$ cat src/rtl/fmrv32im_pkg.sv
// fmrv32im_pkg: op ids, base opcodes and func fields shared by the RV32IM encoder
package fmrv32im_pkg;
  localparam int ENTRY_W = 33;
  localparam logic [5:0] OP_LUI = 6'd0, OP_AUIPC = 6'd1, OP_JAL = 6'd2, OP_JALR = 6'd3;
  localparam logic [5:0] OP_BEQ = 6'd4, OP_BNE = 6'd5, OP_BLT = 6'd6, OP_BGE = 6'd7;
  localparam logic [5:0] OP_BLTU = 6'd8, OP_BGEU = 6'd9;
  localparam logic [5:0] OP_LB = 6'd10, OP_LH = 6'd11, OP_LW = 6'd12, OP_LBU = 6'd13, OP_LHU = 6'd14;
  localparam logic [5:0] OP_SB = 6'd15, OP_SH = 6'd16, OP_SW = 6'd17;
  localparam logic [5:0] OP_ADDI = 6'd18, OP_SLTI = 6'd19, OP_SLTIU = 6'd20, OP_XORI = 6'd21;
  localparam logic [5:0] OP_ORI = 6'd22, OP_ANDI = 6'd23, OP_SLLI = 6'd24, OP_SRLI = 6'd25, OP_SRAI = 6'd26;
  localparam logic [5:0] OP_ADD = 6'd27, OP_SUB = 6'd28, OP_SLL = 6'd29, OP_SLT = 6'd30, OP_SLTU = 6'd31;
  localparam logic [5:0] OP_XOR = 6'd32, OP_SRL = 6'd33, OP_SRA = 6'd34, OP_OR = 6'd35, OP_AND = 6'd36;
  localparam logic [5:0] OP_FENCE = 6'd37, OP_FENCEI = 6'd38, OP_ECALL = 6'd39, OP_EBREAK = 6'd40;
  localparam logic [5:0] OP_MRET = 6'd41, OP_CSRRW = 6'd42, OP_CSRRS = 6'd43, OP_CSRRC = 6'd44;
  localparam logic [5:0] OP_CSRRWI = 6'd45, OP_CSRRSI = 6'd46, OP_CSRRCI = 6'd47;
  localparam logic [5:0] OP_MUL = 6'd48, OP_REMU = 6'd55, OP_CUSTOM0 = 6'd56;
  localparam logic [6:0] OPC_LUI = 7'b0110111, OPC_AUIPC = 7'b0010111, OPC_JAL = 7'b1101111;
  localparam logic [6:0] OPC_JALR = 7'b1100111, OPC_BRANCH = 7'b1100011, OPC_LOAD = 7'b0000011;
  localparam logic [6:0] OPC_STORE = 7'b0100011, OPC_OPIMM = 7'b0010011, OPC_OP = 7'b0110011;
  localparam logic [6:0] OPC_MISCMEM = 7'b0001111, OPC_SYSTEM = 7'b1110011, OPC_CUSTOM0 = 7'b0001011;
  localparam logic [6:0] F7_BASE = 7'b0000000, F7_ALT = 7'b0100000, F7_MULDIV = 7'b0000001;
  function automatic logic [2:0] funct3(input logic [5:0] op);
    case (op)
      OP_BNE, OP_LH, OP_SH, OP_SLLI, OP_SLL, OP_FENCEI, OP_CSRRW: return 3'd1;
      OP_LW, OP_SW, OP_SLTI, OP_SLT, OP_CSRRS: return 3'd2;
      OP_SLTIU, OP_SLTU, OP_CSRRC: return 3'd3;
      OP_BLT, OP_LBU, OP_XORI, OP_XOR: return 3'd4;
      OP_BGE, OP_LHU, OP_SRLI, OP_SRAI, OP_SRL, OP_SRA, OP_CSRRWI: return 3'd5;
      OP_BLTU, OP_ORI, OP_OR, OP_CSRRSI: return 3'd6;
      OP_BGEU, OP_ANDI, OP_AND, OP_CSRRCI: return 3'd7;
      default: return (op >= OP_MUL && op <= OP_REMU) ? op[2:0] : 3'd0;
    endcase
  endfunction
endpackage

$ cat src/rtl/fmrv32im_encode_fifo.sv
// fmrv32im_encode_fifo: DEPTH-entry synchronous FIFO of {err,word} with flush and occupancy
module fmrv32im_encode_fifo import fmrv32im_pkg::*; #(
  parameter int DEPTH = 4,
  parameter int CW = 3
) (
  input  logic               CLK,
  input  logic               RST_N,
  input  logic               flush,
  input  logic               wr_en,
  input  logic [ENTRY_W-1:0] wr_data,
  input  logic               rd_en,
  output logic [ENTRY_W-1:0] rd_data,
  output logic               full,
  output logic               empty,
  output logic [CW-1:0]      count
);
  localparam int AW = $clog2(DEPTH);
  logic [ENTRY_W-1:0] mem_q [DEPTH];
  logic [ENTRY_W-1:0] mem_d [DEPTH];
  logic [AW-1:0] wp_q, wp_d, rp_q, rp_d;
  logic [CW-1:0] cnt_q, cnt_d;
  logic push, pop;
  assign full = cnt_q == CW'(DEPTH);
  assign empty = cnt_q == '0;
  assign push = wr_en && !full;
  assign pop = rd_en && !empty;
  assign count = cnt_q;
  assign rd_data = empty ? '0 : mem_q[rp_q];
  always_comb begin
    mem_d = mem_q;
    wp_d = wp_q;
    rp_d = rp_q;
    cnt_d = cnt_q;
    if (flush) begin
      wp_d = '0;
      rp_d = '0;
      cnt_d = '0;
    end else begin
      if (push) mem_d[wp_q] = wr_data;
      wp_d = push ? wp_q + AW'(1) : wp_q;
      rp_d = pop ? rp_q + AW'(1) : rp_q;
      cnt_d = cnt_q + CW'(push) - CW'(pop);
    end
  end
  always_ff @(posedge CLK) begin
    mem_q <= mem_d;
    if (!RST_N) begin
      wp_q <= '0;
      rp_q <= '0;
      cnt_q <= '0;
    end else begin
      wp_q <= wp_d;
      rp_q <= rp_d;
      cnt_q <= cnt_d;
    end
  end
endmodule

$ cat src/rtl/fmrv32im_encode.sv
// fmrv32im_encode: RV32IM instruction encoder feeding a buffered valid/ready stream
module fmrv32im_encode import fmrv32im_pkg::*; #(
  parameter int DEPTH = 4,
  parameter int CW = 3
) (
  input  logic          CLK,
  input  logic          RST_N,
  input  logic          FLUSH,
  input  logic          IN_VALID,
  output logic          IN_READY,
  input  logic [5:0]    IN_OP,
  input  logic [4:0]    IN_RD,
  input  logic [4:0]    IN_RS1,
  input  logic [4:0]    IN_RS2,
  input  logic [31:0]   IN_IMM,
  output logic          OUT_VALID,
  input  logic          OUT_READY,
  output logic [31:0]   OUT_INST,
  output logic          OUT_ERR,
  output logic [CW-1:0] COUNT
);
  logic [31:0] w;
  logic e, s12, s13, s21, full, empty;
  logic [2:0] f3;
  logic [6:0] f7;
  assign s12 = IN_IMM[31:11] == '0 || IN_IMM[31:11] == '1;
  assign s13 = IN_IMM[31:12] == '0 || IN_IMM[31:12] == '1;
  assign s21 = IN_IMM[31:20] == '0 || IN_IMM[31:20] == '1;
  assign f3 = funct3(IN_OP);
  assign f7 = (IN_OP == OP_SUB || IN_OP == OP_SRA) ? F7_ALT : IN_OP >= OP_MUL ? F7_MULDIV : F7_BASE;
  always_comb begin
    w = '0;
    e = 1'b0;
    if (IN_OP == OP_LUI || IN_OP == OP_AUIPC) begin
      w = {IN_IMM[31:12], IN_RD, IN_OP == OP_LUI ? OPC_LUI : OPC_AUIPC};
      e = |IN_IMM[11:0];
    end else if (IN_OP == OP_JAL) begin
      w = {IN_IMM[20], IN_IMM[10:1], IN_IMM[11], IN_IMM[19:12], IN_RD, OPC_JAL};
      e = !s21 || IN_IMM[0];
    end else if (IN_OP == OP_JALR || IN_OP inside {[OP_LB:OP_LHU]} || IN_OP inside {[OP_ADDI:OP_ANDI]}) begin
      w = {IN_IMM[11:0], IN_RS1, f3, IN_RD, IN_OP == OP_JALR ? OPC_JALR : IN_OP <= OP_LHU ? OPC_LOAD : OPC_OPIMM};
      e = !s12;
    end else if (IN_OP inside {[OP_BEQ:OP_BGEU]}) begin
      w = {IN_IMM[12], IN_IMM[10:5], IN_RS2, IN_RS1, f3, IN_IMM[4:1], IN_IMM[11], OPC_BRANCH};
      e = !s13 || IN_IMM[0];
    end else if (IN_OP inside {[OP_SB:OP_SW]}) begin
      w = {IN_IMM[11:5], IN_RS2, IN_RS1, f3, IN_IMM[4:0], OPC_STORE};
      e = !s12;
    end else if (IN_OP inside {[OP_SLLI:OP_SRAI]}) begin
      w = {IN_OP == OP_SRAI ? F7_ALT : F7_BASE, IN_IMM[4:0], IN_RS1, f3, IN_RD, OPC_OPIMM};
      e = |IN_IMM[31:5];
    end else if (IN_OP inside {[OP_ADD:OP_AND]} || IN_OP inside {[OP_MUL:OP_REMU]}) begin
      w = {f7, IN_RS2, IN_RS1, f3, IN_RD, OPC_OP};
    end else if (IN_OP == OP_FENCE || IN_OP == OP_FENCEI) begin
      w = {IN_IMM[11:0], 5'd0, f3, 5'd0, OPC_MISCMEM};
      e = |IN_IMM[31:12];
    end else if (IN_OP inside {[OP_ECALL:OP_MRET]}) begin
      w = {IN_OP == OP_MRET ? 12'h302 : IN_OP == OP_EBREAK ? 12'h001 : 12'h000, 13'd0, OPC_SYSTEM};
    end else if (IN_OP inside {[OP_CSRRW:OP_CSRRCI]}) begin
      w = {IN_IMM[11:0], IN_RS1, f3, IN_RD, OPC_SYSTEM};
      e = |IN_IMM[31:12];
    end else if (IN_OP == OP_CUSTOM0) begin
      w = {IN_IMM[31:12], IN_RD, OPC_CUSTOM0};
      e = |IN_IMM[11:0];
    end else begin
      e = 1'b1;
    end
  end
  assign IN_READY = !full;
  assign OUT_VALID = !empty;
  fmrv32im_encode_fifo #(.DEPTH(DEPTH), .CW(CW)) u_fifo (
    .CLK(CLK),
    .RST_N(RST_N),
    .flush(FLUSH),
    .wr_en(IN_VALID),
    .wr_data({e, e ? 32'h0 : w}),
    .rd_en(OUT_READY),
    .rd_data({OUT_ERR, OUT_INST}),
    .full(full),
    .empty(empty),
    .count(COUNT)
  );
endmodule

$ cat config.mk
export PLATFORM = ihp-sg13g2
export DESIGN_NAME = fmrv32im_encode
export DESIGN_NICKNAME = d
export VERILOG_FILES = /design/src/rtl/fmrv32im_pkg.sv /design/src/rtl/fmrv32im_encode_fifo.sv /design/src/rtl/fmrv32im_encode.sv
export SDC_FILE = /design/constraint.sdc
export NUM_CORES = 1
export LEC_CHECK = 0
export ABC_AREA = 0
export BUFFER_PORTS_ARGS = -buffer_cell sg13g2_buf_2
export CORE_ASPECT_RATIO = 1.2
export CORE_MARGIN = 20
export CORE_UTILIZATION = 28
export CTS_BUF_LIST = sg13g2_buf_16
export DETAILED_ROUTE_END_ITERATION = 8
export HOLD_SLACK_MARGIN = 0.1
export SLEW_MARGIN = 20
export SYNTH_ARGS = -nofsm -noshare
export SYNTH_HDL_FRONTEND = slang
export SYNTH_SLANG_ARGS = --single-unit
export TNS_END_PERCENT = 20
$ cat constraint.sdc
create_clock -name CLK -period 1.8 [get_ports CLK]
set_clock_uncertainty 0.2 [all_clocks]
set_input_delay 0 -clock CLK [delete_from_list [all_inputs] [get_ports CLK]]
set_output_delay 0 -clock CLK [all_outputs]
set_load 0.01 [all_outputs]
## Word-level counts from Yosys, hierarchy flattened

Index checks and enable logic that the tools add are counted.
W data, S select, Z words.

- Flip-flop bits (word level): 139
- Input port bits: 58
- Output and inout bits: 38

- Add/subtract/negate cells: 4
- Magnitude comparators: 21
- Equal/unequal tests: 46
- Muxes and demuxes: 40
- Bitwise operators: 4
- Reduce and logical (&&, ||, !) cells: 45

Operators with widths:

| kind | count |
|---|---|
| $mux W32 | 12 |
| $bwmux W132 | 1 |
| $mux W33 | 4 |
| $eq A6 B6 Y1 const B | 16 |
| $eq A6 B5 Y1 const B | 14 |
| $bmux W33 S2 | 1 |
| $demux W33 S2 | 1 |
| $eq A6 B4 Y1 const B | 6 |
| $reduce_or A27 Y1 | 1 |
| $le A6 B6 Y1 const B | 4 |
| $eq A21 B21 Y1 const B | 1 |
| $logic_not A21 Y1 | 1 |
| $pmux W3 S7 | 1 |
| $eq A20 B20 Y1 const B | 1 |
| $logic_not A20 Y1 | 1 |
| $reduce_or A20 Y1 | 1 |
| $eq A6 B3 Y1 const B | 3 |
| $ge A6 B5 Y1 const B | 3 |
| $ge A6 B6 Y1 const B | 3 |
| $le A6 B5 Y1 const B | 3 |
| $mux W6 | 3 |
| $reduce_or A7 Y1 | 2 |
| $mux W1 | 13 |
| $eq A12 B12 Y1 const B | 1 |
| 29 further kinds | 63 |

## Logic depth before layout (Yosys ltp)

Gate-level depths: netlist (run 1).

- Word-level depth: 16
- Gate-level depth with buffers: 12
- Mapped depth without buffers: 7

## Cells and area by module

Synthesis (run 1) repeated with hierarchy kept, for this count alone.

- Cell total of the unflattened synthesis: 730
- Area, all modules: 15,405.4 µm²

By module, submodules not included:

| module | instances | cells an instance | area each (µm²) | sequential area each (µm²) |
|---|---|---|---|---|
| fmrv32im_encode_fifo | 1 | 418 | 12,161.9 | 6,809.4 |
| fmrv32im_encode | 1 | 312 | 3,243.5 | 0.0 |

## Worst setup path after synthesis (run 1)

OpenSTA, ideal clock, no wires.

- Path kind: register to register
- From: reg u_fifo.cnt_q[0], in the netlist u_fifo.count[0]
- To: reg u_fifo.mem_q[128] in the netlist's numbering
- Setup time: 128 ps
- Data arrival time: 1,218 ps
- Required time: 1,472 ps
- Setup slack: 254 ps
- Stages on the path, launching flop included: 10
- Period minus slack after synthesis: 1,546 ps
- Cell sequence: dfrbpq_1 -> or2_1 -> o21ai_1 -> buf_1 -> nor3_2 -> and2_1 -> buf_1 -> buf_1 -> nand3b_1 -> o21ai_1

- Word-level cells in the longest chain between the ends: 4

RTL lines:

| item | RTL line | source |
|---|---|---|
| start, declared | fmrv32im_encode_fifo.sv:21 | `logic [CW-1:0] cnt_q, cnt_d;` |
| start signal, assigned | fmrv32im_encode_fifo.sv:54 | `cnt_q <= cnt_d;` |
| $eq A3 B3 Y1 | fmrv32im_encode_fifo.sv:23 | `assign full = cnt_q == CW'(DEPTH);` |
| $logic_not A1 Y1 | fmrv32im_encode_fifo.sv:25 | `assign push = wr_en && !full;` |
| $logic_and A1 B1 Y1 | fmrv32im_encode_fifo.sv:25 |  |
| $reduce_and A2 Y1 (no line) | - |  |
| end signal, assigned | fmrv32im_encode_fifo.sv:46 | `mem_q <= mem_d;` |
| end, declared | fmrv32im_encode_fifo.sv:18 | `logic [ENTRY_W-1:0] mem_q [DEPTH];` |

Every way passes these cells.
A chain may end at the register's enable or synchronous reset.

## Worst setup path after layout (run 1)

- From: in IN_IMM[4]
- To: reg u_fifo.mem_q[118] in the netlist's numbering

- Word-level cells in the longest chain between the ends: 14

RTL lines:

| item | RTL line | source |
|---|---|---|
| start, declared | fmrv32im_encode.sv:15 | `input logic [31:0] IN_IMM,` |
| $reduce_or A12 Y1 * | fmrv32im_encode.sv:36, fmrv32im_encode.sv:64 |  |
| $mux W1 | fmrv32im_encode.sv:62 | `end else if (IN_OP == OP_CUSTOM0) begin` |
| $mux W1 | fmrv32im_encode.sv:59 | `end else if (IN_OP inside {[OP_CSRRW:OP_CSRRCI]}) begin` |
| $mux W1 | fmrv32im_encode.sv:57 | `end else if (IN_OP inside {[OP_ECALL:OP_MRET]}) begin` |
| $mux W1 | fmrv32im_encode.sv:54 | `end else if (IN_OP == OP_FENCE \|\| IN_OP == OP_FENCEI) begin` |
| $mux W1 | fmrv32im_encode.sv:52 | `end else if (IN_OP inside {[OP_ADD:OP_AND]} \|\| IN_OP inside {[OP_MUL:OP_REMU]}) begin` |
| $mux W1 | fmrv32im_encode.sv:49 | `end else if (IN_OP inside {[OP_SLLI:OP_SRAI]}) begin` |
| $mux W1 | fmrv32im_encode.sv:46 | `end else if (IN_OP inside {[OP_SB:OP_SW]}) begin` |
| $mux W1 | fmrv32im_encode.sv:43 | `end else if (IN_OP inside {[OP_BEQ:OP_BGEU]}) begin` |
| $mux W1 | fmrv32im_encode.sv:40 | `end else if (IN_OP == OP_JALR \|\| IN_OP inside {[OP_LB:OP_LHU]} \|\| IN_OP inside {[OP_ADDI:OP_ANDI]}) begin` |
| $mux W1 | fmrv32im_encode.sv:37 | `end else if (IN_OP == OP_JAL) begin` |
| $mux W1 * | fmrv32im_encode.sv:34 | `if (IN_OP == OP_LUI \|\| IN_OP == OP_AUIPC) begin` |
| $mux W32 * | fmrv32im_encode.sv:76 | `.wr_data({e, e ? 32'h0 : w}),` |
| $bwmux W132 * | fmrv32im_encode_fifo.sv:39 | `if (push) mem_d[wp_q] = wr_data;` |

Every way passes the cells marked *; elsewhere a longest branch is shown, timed or not.

==> impl_metrics.yaml, run 1 <==
cells_and_area:
  register_area_mm2: 0.00661
  layout.filler_cells: 3375
  num_antenna_cells: 0
  num-nets-final: 1565
  layout-drive-gt1-share: 0.151
  multi_input_area_mm2: 0.00793
  area_delta_synth_final_pct: 44.7
  design_area_mm2: 0.0227
  finish.utilization: 0.415
placement:
  postPlaceCellArea_mm2: 0.0180
  dpl.hpwl_mm: 33.0
  gp_routability_congestion: 0.532
  quantity_of_i_o_buffers_inserted_on_ports: 95
  place_ws_ns: -0.175
detailed_routing:
  detailedRoute.firstIterationViolations: 669
  top_layer_used: "Metal5"
  wire_per_inst_um: 28.8
  vias: 8995
  wl_metal2_mm: 23.2
  viasPerCell: 5.95
  wl_metal4_mm: 2.73
  number_of_nets_with_antenna_violations_after_routing: 0
  drc: 0
  route.metal3.wl_mm: 17.6
  finalWirelength_mm: 43.5
  drt_pass1_iterations: 5
run_status:
  status: "complete, but fails checks"
  violations_in_the_final_reports: "fanout limit, setup timing"
sta:
  number_of_max_fanout_violations_in_the_final_report: 1
  timing.final.ws_setup_ns: -0.00673
  max_fclk_mhz: 553
  timing_hold_violations_final: 0
  final.min_clock_period_ns: 1.81
  finalSetupViolCount: 5
  worst_hold_slack_ns: 0.0947
  worst_max_slew_pin_slew_ns: 0.366
  final_min_period_over_clock_period: 1.00
  drv_slew: 0
  headroom_to_the_max_slew_limit: 0.854
logic_synthesis:
  post_synth_inst_count: 1003
  netlist_top_cells_area: "dfrbpq_1 42%, o21ai_1 9.2%, nand2_1 8.3%"
  fraction_of_post_synthesis_cell_area_in_the_top_cell_type_by_area: 0.421
  synth.ff_latch_count: 135
  ys.warnings.count: 1
  yosysMostFrequentCell: "nand2_1"
  netlist_area_mm2: 0.0157
  synthesis.area_per_instance_um2: 15.7
  synth_cell_type_count: 32
  synth.yosys.seq_area_share: 0.421
  most_common_library_cells_after_synthesis: "179 x nand2_1, 160 x o21ai_1, 135 x dfrbpq_1"
  synthFlopType: "dfrbpq_1"
  synthDominantAreaCellType: "dfrbpq_1"
worst_setup_path:
  critical_path_class: "in -> reg"
  sort_of_element_at_the_end_of_the_critical_path: "register"
  cp_data_arrival_time_ns: 1.77
  reg2reg_from: "u_fifo.count[0]$_SDFF_PP0_"
  setup.worst_path.start_class: "input pin"
  regToRegEndpoint: "u_fifo.count[2]$_SDFF_PP0_"
  timing.reg2reg.setup_slack_ns: 0.14
  worstPathRequired_ns: 1.76
  crit_path_max_fanout: 6
  reg2regPathDepth: 6
flow_run:
  maxCapViolCount: 0
power:
  finalPower_mw: 10.7
  vdd.ir_drop.worst_uv: 7460
  power.static_leakage_nw: 2160
  power.density_cell_area_mw_per_mm2: 469
clock_network:
  cts_made_buffers: 49
  maximum_level_of_the_cts_h_tree: 5
  path_clk_slew_ns: 0.02
  clock-root-buffer: "buf_16"
  clk_latency_ns: 0.29
  cts_tree: "done"
  cts.sink_count: 135
  cts_buffer_depth: 3
grt:
  grt_pass1_vias: 9121
  global_route.overflow_total: 0
  grt_max_degree: 17
  wire_length_of_the_first_global_routing_pass_mm: 65.9
  grt_antenna_before_repair: 0
  global_route.usage.total: 0.0746
hold_path:
  worst_hold_path.num_cells: 2
  hold_path.class: "reg -> reg"
  min_to: "u_fifo.mem_q[48]$_DFFE_PP_"
  worst_hold_startpoint: "u_fifo.mem_q[48]$_DFFE_PP_"
die:
  coreArea_mm2: 0.0547
  initial_util: 0.287
  tap-cell-count: 0
  die_h_um: 299
  die-area_mm2: 0.0767
  die-width_um: 256
  core.rowCount: 67
  num_io_pins: 96
==> logic make-up after synthesis <==
group,Yosys count,share of synthesized area
other,1,0.000462
AND/OR/NAND/NOR,452,0.253
multiplexers,39,0.0857
AO/OA/AOI/OAI,248,0.157
flip-flops,135,0.421
XOR/XNOR,9,0.00832
buffers and inverters,119,0.0741
==> per-layer routing <==
layer / vias to the layer above / global-route usage
Metal1: 4511 / -
Metal2: 4124 / 0.196
Metal3: 352 / 0.107
Metal4: 8 / 0.00555
Metal5: - / 0
==> what timing repair did <==
item / in CTS / in global routing
setup endpoints to repair: 0 / 99
hold buffers: 140 / 0
hold endpoints to repair: 127 / 0
resized for setup: 0 / 16
setup buffers: 0 / 11
==> worst max-delay path, stage by stage <==
cell and delay [ns]:
dlygate4sd3_1 0.36, buf_4 0.11, inv_1 0.04, nand4_1 0.06, buf_1 0.08, buf_1 0.07, buf_1 0.07, buf_1 0.07
inv_1 0.03, a21oi_1 0.07, nand4_1 0.20, nor2_2 0.17, buf_8 0.12, buf_2 0.10, buf_2 0.12, o21ai_1 0.07
==> sequential cells by signal (all words and copies together) (netlist names) <==
register and flops:
u_fifo.wp_q 2, u_fifo.mem_q 128, u_fifo.rp_q 2, u_fifo.count 3
==> cell type report <==
cell class	count	share of cell area
clock buffers	49	0.0978
clock inverters	7	0.00168
inverters	26	0.00623
multi-input cells	748	0.349
flip-flops and latches	135	0.291
tie cells	135	0.0431
repair buffers	412	0.211
==> per-stage QoR <==
step,TNS [ns],instances
2_1_floorplan,0,1137
3_3_place_gp,-10.50,1304
3_5_place_dp,-12.45,1305
4_1_cts,0,1501
5_1_grt,-1.10,1512
6_report,-0.0254,1512
==> cell usage in the layout, fill, tap and decap left out, types with 13 or more instances in the layout <==
cell type and count:
inv_1 33, nand2b_1 60, a22oi_1 19, buf_16 49, nand3_1 16, dlygate4sd3_1 138
dfrbpq_1 135, nor2_1 29, buf_2 140, a21oi_1 29, mux4_1 32, nand2_1 176
or2_1 17, buf_1 109, a221oi_1 19, a21o_1 20, or3_1 16, nand3b_1 31
nand4_1 13, and2_1 50, o21ai_1 160, tiehi 135
==> how the worst max path moves through the flow <==
stage	from	to	slack (ns)	cells after the start
floorplan	u_fifo.count[0]$_SDFF_PP0_	u_fifo.mem_q[128]$_DFFE_PP_	0.25	9
global placement	IN_IMM[2]	u_fifo.mem_q[125]$_DFFE_PP_	-0.15	10
detailed placement	IN_IMM[2]	u_fifo.mem_q[96]$_DFFE_PP_	-0.18	10
CTS	IN_OP[2]	u_fifo.mem_q[120]$_DFFE_PP_	0.01	12
global route	IN_IMM[4]	u_fifo.mem_q[52]$_DFFE_PP_	-0.04	16
finish	IN_IMM[4]	u_fifo.mem_q[118]$_DFFE_PP_	-0.007	16
==> power by group <==
part | total, mW | internal [mW] | switching (mW)
logic | 1.04 | 0.535 | 0.507
clock network | 5.31 | 3.95 | 1.36
registers | 4.30 | 4.26 | 0.0466
total | 10.7 | 8.74 | 1.92
Note: power is estimated with default switching activity, not from simulation.
==> run 2: changes to the inputs <==
--- a/config.mk
+++ b/config.mk
@@ -16,5 +16,6 @@
 export SLEW_MARGIN = 20
 export SYNTH_ARGS = -nofsm -noshare
 export SYNTH_HDL_FRONTEND = slang
+export SYNTH_HIERARCHICAL = 1
 export SYNTH_SLANG_ARGS = --single-unit
 export TNS_END_PERCENT = 20
==> run 2 against run 1 <==
Effect of this change:
- the run ends with fanout limit unresolved
- critical path depth fell by 3
- register-to-register slack got worse by 0.03 ns
- sequential share of layout area rose by 3.9 points
- total power rose by 1.4%
- critical path type unchanged
- fmax rose by 2.7%
- sequential cell count rose by 4
- final cell count fell by 23%
- largest power group unchanged
- core utilization fell by 3.4 points
==> impl_metrics.yaml, run 2 <==
worst_setup_path:
  regToRegEndpoint: "u_fifo/rp_q[1]$_SDFFE_PP0P_"
  cp_data_arrival_time_ns: 1.72
  crit_path_max_fanout: 7
  critical_path_class: "in -> reg"
  critical_path.startpoint: "IN_OP[1]"
  timing.reg2reg.setup_slack_ns: 0.11
  setup.worst_path.start_class: "input pin"
  sort_of_element_at_the_end_of_the_critical_path: "register"
  reg2reg_from: "u_fifo/count[2]$_SDFF_PP0_"
  reg2regPathDepth: 7
  worstPathRequired_ns: 1.76
  crit_path_end: "u_fifo/mem_q[92]$_DFFE_PP_"
sta:
  final_min_period_over_clock_period: 0.977
  finalSetupViolCount: 0
  headroom_to_the_max_slew_limit: 0.859
  tns_ns: 0
  timing_hold_violations_final: 0
  number_of_max_fanout_violations_in_the_final_report: 1
  max_fclk_mhz: 568
  worst_max_slew_pin_slew_ns: 0.355
  final.min_clock_period_ns: 1.76
  drv_slew: 0
placement:
  dpl.hpwl_mm: 27.6
  postPlaceCellArea_mm2: 0.0173
  placed_cells: 1035
  quantity_of_i_o_buffers_inserted_on_ports: 95
  gp_routability_congestion: 0.570
detailed_routing:
  finalWirelength_mm: 36.2
  detailedRoute.firstIterationViolations: 510
  drt_pass1_iterations: 4
  wire_per_inst_um: 31.2
  drc: 0
  vias: 7119
  viasPerCell: 6.13
  number_of_nets_with_antenna_violations_after_routing: 0
die:
  core.rowCount: 67
  tap-cell-count: 0
  coreArea_mm2: 0.0541
  num_io_pins: 96
  die-area_mm2: 0.0755
  die_h_um: 297
  die-width_um: 254
  initial_util: 0.285
cells_and_area:
  top_register: "u_fifo/mem_q"
  num_antenna_cells: 0
  final_cells: 1162
  largest_register_ff_count: 132
  area_delta_synth_final_pct: 34.0
  finish.utilization: 0.382
  design_area_mm2: 0.0206
  layout.filler_cells: 3326
  num-nets-final: 1211
  mostFrequentLayoutCells: "139 x dfrbpq_1, 139 x tiehi, 138 x buf_2"
  layout-drive-gt1-share: 0.197
power:
  finalPower_mw: 10.8
  power.static_leakage_nw: 2240
  power.density_cell_area_mw_per_mm2: 523
  vdd.ir_drop.worst_uv: 6370
clock_network:
  clk_latency_ns: 0.29
  cts_tree: "done"
  clock-root-buffer: "buf_16"
  cts_made_buffers: 49
  maximum_level_of_the_cts_h_tree: 5
  cts.sink_count: 139
  cts_buffer_depth: 3
  path_clk_slew_ns: 0.02
grt:
  global_route.usage.total: 0.0629
  wire_length_of_the_first_global_routing_pass_mm: 54.3
  grt_max_degree: 17
  global_route.overflow_total: 0
  grt_antenna_before_repair: 0
  grt_pass1_vias: 7427
logic_synthesis:
  post_synth_inst_count: 730
  fraction_of_post_synthesis_cell_area_in_the_top_cell_type_by_area: 0.442
  synth.ff_latch_count: 139
  synthesis.area_per_instance_um2: 21.1
  ys.warnings.count: 4
  most_common_library_cells_after_synthesis: "139 x dfrbpq_1, 129 x mux2_1, 48 x nor2b_1"
  netlist_area_mm2: 0.0154
  netlist_top_cells_area: "dfrbpq_1 44%, mux2_1 15%, mux4_1 8.4%"
  synthDominantAreaCellType: "dfrbpq_1"
  synth_cell_type_count: 38
  synth.yosys.seq_area_share: 0.442
  yosysMostFrequentCell: "dfrbpq_1"
  synthFlopType: "dfrbpq_1"
flow_run:
  maxCapViolCount: 0
run_status:
  violations_in_the_final_reports: "fanout limit"
  status: "complete, but fails checks"
hold_path:
  hold_path.class: "reg -> reg"
==> run 2: cell types whose count changed after synthesis, sizes merged, moves of 20 or more <==
| cell | change |
|---|---|
| o21ai | -126 |
| mux2 | +128 |
| nand2 | -156 |
| nand2b | -43 |
| a221oi | +27 |
| buf | -20 |
| nand3b | -25 |
| and2 | -38 |
| nor2b | +37 |
==> run 2: cells by family (layout without fill, tap and decap cells) <==
group                  after synthesis  in the layout  share of synthesized area
AO/OA/AOI/OAI                      133            133                     0.0994
XOR/XNOR                             7              7                    0.00660
buffers and inverters               82            376                     0.0882
flip-flops                         139            139                      0.442
multiplexers                       169            169                      0.244
other                                1            139                   0.000471
AND/OR/NAND/NOR                    199            199                      0.120
==> run 2: power breakdown <==
group | switching [mW] | internal, mW
Combinational | 0.411 | 0.503
Clock | 1.37 | 3.95
Sequential | 0.0738 | 4.49
==> run 2: per-layer routing <==
layer / wire, µm / vias up / part of all wire / global-route usage
Metal1: - / 3603 / - / -
Metal3: 15800 / 232 / 0.44 / 0.0969
Metal5: 16 / - / 0.00044 / 0
Metal2: 18900 / 3280 / 0.52 / 0.161
Metal4: 1480 / 4 / 0.041 / 0.000457
==> run 2: worst max-delay path, cell delays in order <==
cell and delay, ns:
buf_2 0.07, buf_8 0.08, buf_1 0.17, nand2b_1 0.18, nor3_2 0.11, a21oi_1 0.06, nand2_2 0.07, buf_2 0.11
a22oi_1 0.07, dlygate4sd3_1 0.39, a221oi_1 0.14, buf_2 0.15, mux2_1 0.10
==> run 2: cell type report <==
| cell class | count | area [µm²] | area share |
|---|---|---|---|
| clock buffer | 49 | 2220 | 0.108 |
| clock inverter | 11 | 59.9 | 0.00290 |
| multi-input combinational | 508 | 7280 | 0.352 |
| sequential | 139 | 6810 | 0.330 |
| timing repair buffer | 307 | 3220 | 0.156 |
| tie | 139 | 1010 | 0.0489 |
| inverter | 9 | 50.8 | 0.00246 |
==> run 2: how the worst min path moves through the flow <==
stage	from	endpoint	slack [ns]	depth (start not counted)
2_1_floorplan	u_fifo/count[2]$_SDFF_PP0_	COUNT[2]	-0.01	0
3_3_place_gp	OUT_READY	u_fifo/rp_q[1]$_SDFFE_PP0P_	0.07	4
3_5_place_dp	OUT_READY	u_fifo/rp_q[1]$_SDFFE_PP0P_	0.07	4
4_1_cts	IN_OP[3]	u_fifo/mem_q[6]$_DFFE_PP_	0.10	6
5_1_grt	u_fifo/mem_q[42]$_DFFE_PP_	u_fifo/mem_q[42]$_DFFE_PP_	0.12	1
6_report	u_fifo/mem_q[59]$_DFFE_PP_	u_fifo/mem_q[59]$_DFFE_PP_	0.11	1
==> run 2: timing repair <==
action / 4_1_cts / 5_1_grt
hold endpoints to repair: 113 / 0
setup buffers: 0 / 13
hold buffers: 56 / 0
gates resized for setup: 0 / 15
endpoints found under the setup margin: 0 / 113
==> run 2: metrics by stage <==
stage | hold WS [ns] | setup WS (ns)
after floorplan | -0.0121 | 0.317
after global placement | 0.0669 | -0.0415
after detailed placement | 0.0685 | -0.0631
after CTS | 0.102 | 0.00677
after global routing | 0.120 | -0.00128
final | 0.112 | 0.0407
==> run 3: changes to the inputs <==
--- a/config.mk
+++ b/config.mk
@@ -13,6 +13,7 @@
 export CTS_BUF_LIST = sg13g2_buf_16
 export DETAILED_ROUTE_END_ITERATION = 8
 export HOLD_SLACK_MARGIN = 0.1
+export MAX_ROUTING_LAYER = Metal4
 export SLEW_MARGIN = 20
 export SYNTH_ARGS = -nofsm -noshare
 export SYNTH_HDL_FRONTEND = slang
==> run 3 against run 2 <==
Effect of this change:
- the run still ends with fanout limit unresolved
- routed wire length shrank 0.14%
- fmax shrank 0.46%
- final cell count is the same
- sequential power is essentially flat
- critical endpoint unchanged
- critical path type unchanged
==> impl_metrics.yaml, run 3 (same netlist as run 2, synthesis figures left out) <==
die:
  core.rowCount: 67
  die-area_mm2: 0.0755
  num_io_pins: 96
  die_h_um: 297
  tap-cell-count: 0
  initial_util: 0.285
  coreArea_mm2: 0.0541
  die-width_um: 254
cells_and_area:
  largest_register_ff_count: 132
  layout-drive-gt1-share: 0.197
  final_cells: 1162
  design_area_mm2: 0.0206
  top_register: "u_fifo/mem_q"
  layout.filler_cells: 3326
  mostFrequentLayoutCells: "139 x dfrbpq_1, 139 x tiehi, 138 x buf_2"
  area_delta_synth_final_pct: 34.0
  num-nets-final: 1211
  num_antenna_cells: 0
worst_setup_path:
  crit_path_max_fanout: 7
  sort_of_element_at_the_end_of_the_critical_path: "register"
  worstPathRequired_ns: 1.76
  timing.reg2reg.setup_slack_ns: 0.12
  reg2reg_from: "u_fifo/count[2]$_SDFF_PP0_"
  setup.worst_path.start_class: "input pin"
  cp_data_arrival_time_ns: 1.73
  timing.critical_path.mode_cell: "buf_2"
  critical_path_cell_count: 13
  worst_path_dominant_cell_family: "buffers and inverters"
  critical_path_class: "in -> reg"
  crit_buf_inv: 6
  reg2regPathDepth: 7
  slowest_delay_ns: 0.39
  regToRegEndpoint: "u_fifo/rp_q[1]$_SDFFE_PP0P_"
  crit_slowest_cell: "dlygate4sd3_1"
  path_cells: "buf_2 -> buf_8 -> buf_1 -> nand2b_1 -> nor3_2 -> a21oi_1 -> nand2_2 -> buf_2 -> a22oi_1 -> dlygate4sd3_1 -> a221oi_1 -> buf_2 -> mux2_1"
placement:
  gp_routability_congestion: 0.712
  quantity_of_i_o_buffers_inserted_on_ports: 95
  dpl.hpwl_mm: 27.6
  placed_cells: 1035
  postPlaceCellArea_mm2: 0.0173
sta:
  final_min_period_over_clock_period: 0.982
  number_of_max_fanout_violations_in_the_final_report: 1
  worst_max_slew_pin_slew_ns: 0.349
  drv_slew: 0
  finalSetupViolCount: 0
  max_fclk_mhz: 566
  headroom_to_the_max_slew_limit: 0.861
  timing_hold_violations_final: 0
  final.min_clock_period_ns: 1.77
detailed_routing:
  wl_metal4_mm: 1.46
  wire_per_inst_um: 31.1
  top_layer_used: "Metal4"
  drt_pass1_iterations: 5
  viasPerCell: 6.10
  detailedRoute.firstIterationViolations: 483
  vias: 7092
  number_of_nets_with_antenna_violations_after_routing: 0
  drc: 0
  finalWirelength_mm: 36.2
  route.metal3.wl_mm: 15.7
  wl_metal2_mm: 19.0
clock_network:
  clk_latency_ns: 0.29
  cts_tree: "done"
  clock-root-buffer: "buf_16"
  cts.sink_count: 139
  cts_buffer_depth: 3
  path_clk_slew_ns: 0.02
  cts_made_buffers: 49
  maximum_level_of_the_cts_h_tree: 5
hold_path:
  worst_hold_path.num_cells: 1
  worst_hold_startpoint: "u_fifo/mem_q[59]$_DFFE_PP_"
  hold_path.class: "reg -> reg"
  min_to: "u_fifo/mem_q[59]$_DFFE_PP_"
grt:
  global_route.overflow_total: 0
  grt_antenna_before_repair: 0
  wire_length_of_the_first_global_routing_pass_mm: 54.4
  global_route.usage.total: 0.0870
  grt_pass1_vias: 7488
  grt_max_degree: 17
run_status:
  status: "complete, but fails checks"
  violations_in_the_final_reports: "fanout limit"
power:
  vdd.ir_drop.worst_uv: 6390
  power.static_leakage_nw: 2240
  power.density_cell_area_mw_per_mm2: 523
flow_run:
  maxCapViolCount: 0
[run 3: worst register-to-register path: cells and delay by family, from the launching register on]
| family | cells | stage delay, ns |
|---|---|---|
| XOR/XNOR | 1 | 0.11 |
| buffers and inverters | 3 | 0.65 |
| AND/OR/NAND/NOR | 3 | 0.41 |
| flip-flops | 1 | 0.18 |
[run 3: power breakdown]
group	total [mW]	switching, mW	internal (mW)
clock	5.32	1.36	3.95
sequential	4.57	0.0740	4.49
combinational	0.913	0.410	0.503
[run 3: worst max-delay path by stage]
stage | endpoint | slack, ns | from
6_report | u_fifo/mem_q[92]$_DFFE_PP_ | 0.03 | IN_OP[1]
3_5_place_dp | u_fifo/mem_q[74]$_DFFE_PP_ | -0.06 | IN_OP[2]
5_1_grt | u_fifo/mem_q[59]$_DFFE_PP_ | -0.0009 | IN_OP[1]
4_1_cts | u_fifo/mem_q[47]$_DFFE_PP_ | 0.007 | IN_IMM[5]
2_1_floorplan | u_fifo/mem_q[100]$_DFFE_PP_ | 0.32 | IN_OP[1]
3_3_place_gp | u_fifo/mem_q[107]$_DFFE_PP_ | -0.04 | IN_OP[2]
[run 3: final cells by class]
class | count | area (µm²) | area share
Clock buffer | 49 | 2220 | 0.108
Inverter | 9 | 50.8 | 0.00246
Tie cell | 139 | 1010 | 0.0489
Multi-Input combinational cell | 508 | 7280 | 0.352
Clock inverter | 11 | 59.9 | 0.00290
Sequential cell | 139 | 6810 | 0.330
Timing Repair Buffer | 307 | 3220 | 0.156
[run 3: repair_timing]
action | 4_1_cts | 5_1_grt
setup buffers | 0 | 13
resized for setup | 0 | 15
endpoints found under the setup margin | 0 | 113
hold buffers | 56 | 0
hold endpoints to repair | 113 | 0
[run 3: metrics by stage]
stage / setup TNS (ns) / setup slack (ns) / hold WS (ns) / total power [mW] / utilization
after global routing: -0.000859 / -0.000859 / 0.120 / 11.1 / 0.382
after CTS: 0 / 0.00677 / 0.102 / 10.8 / 0.379
after detailed placement: -0.973 / -0.0631 / 0.0685 / 5.41 / 0.320
after floorplan: 0 / 0.317 / -0.0121 / 5.15 / -
final: 0 / 0.0326 / 0.112 / 10.8 / 0.382
after global placement: -0.480 / -0.0415 / 0.0669 / 5.39 / 0.320
[run 3: metal layers]
layer,up-vias,track usage
Metal3,224,0.0973
Metal2,3268,0.160
Metal5,-,-
Metal4,0,0.000571
Metal1,3600,-
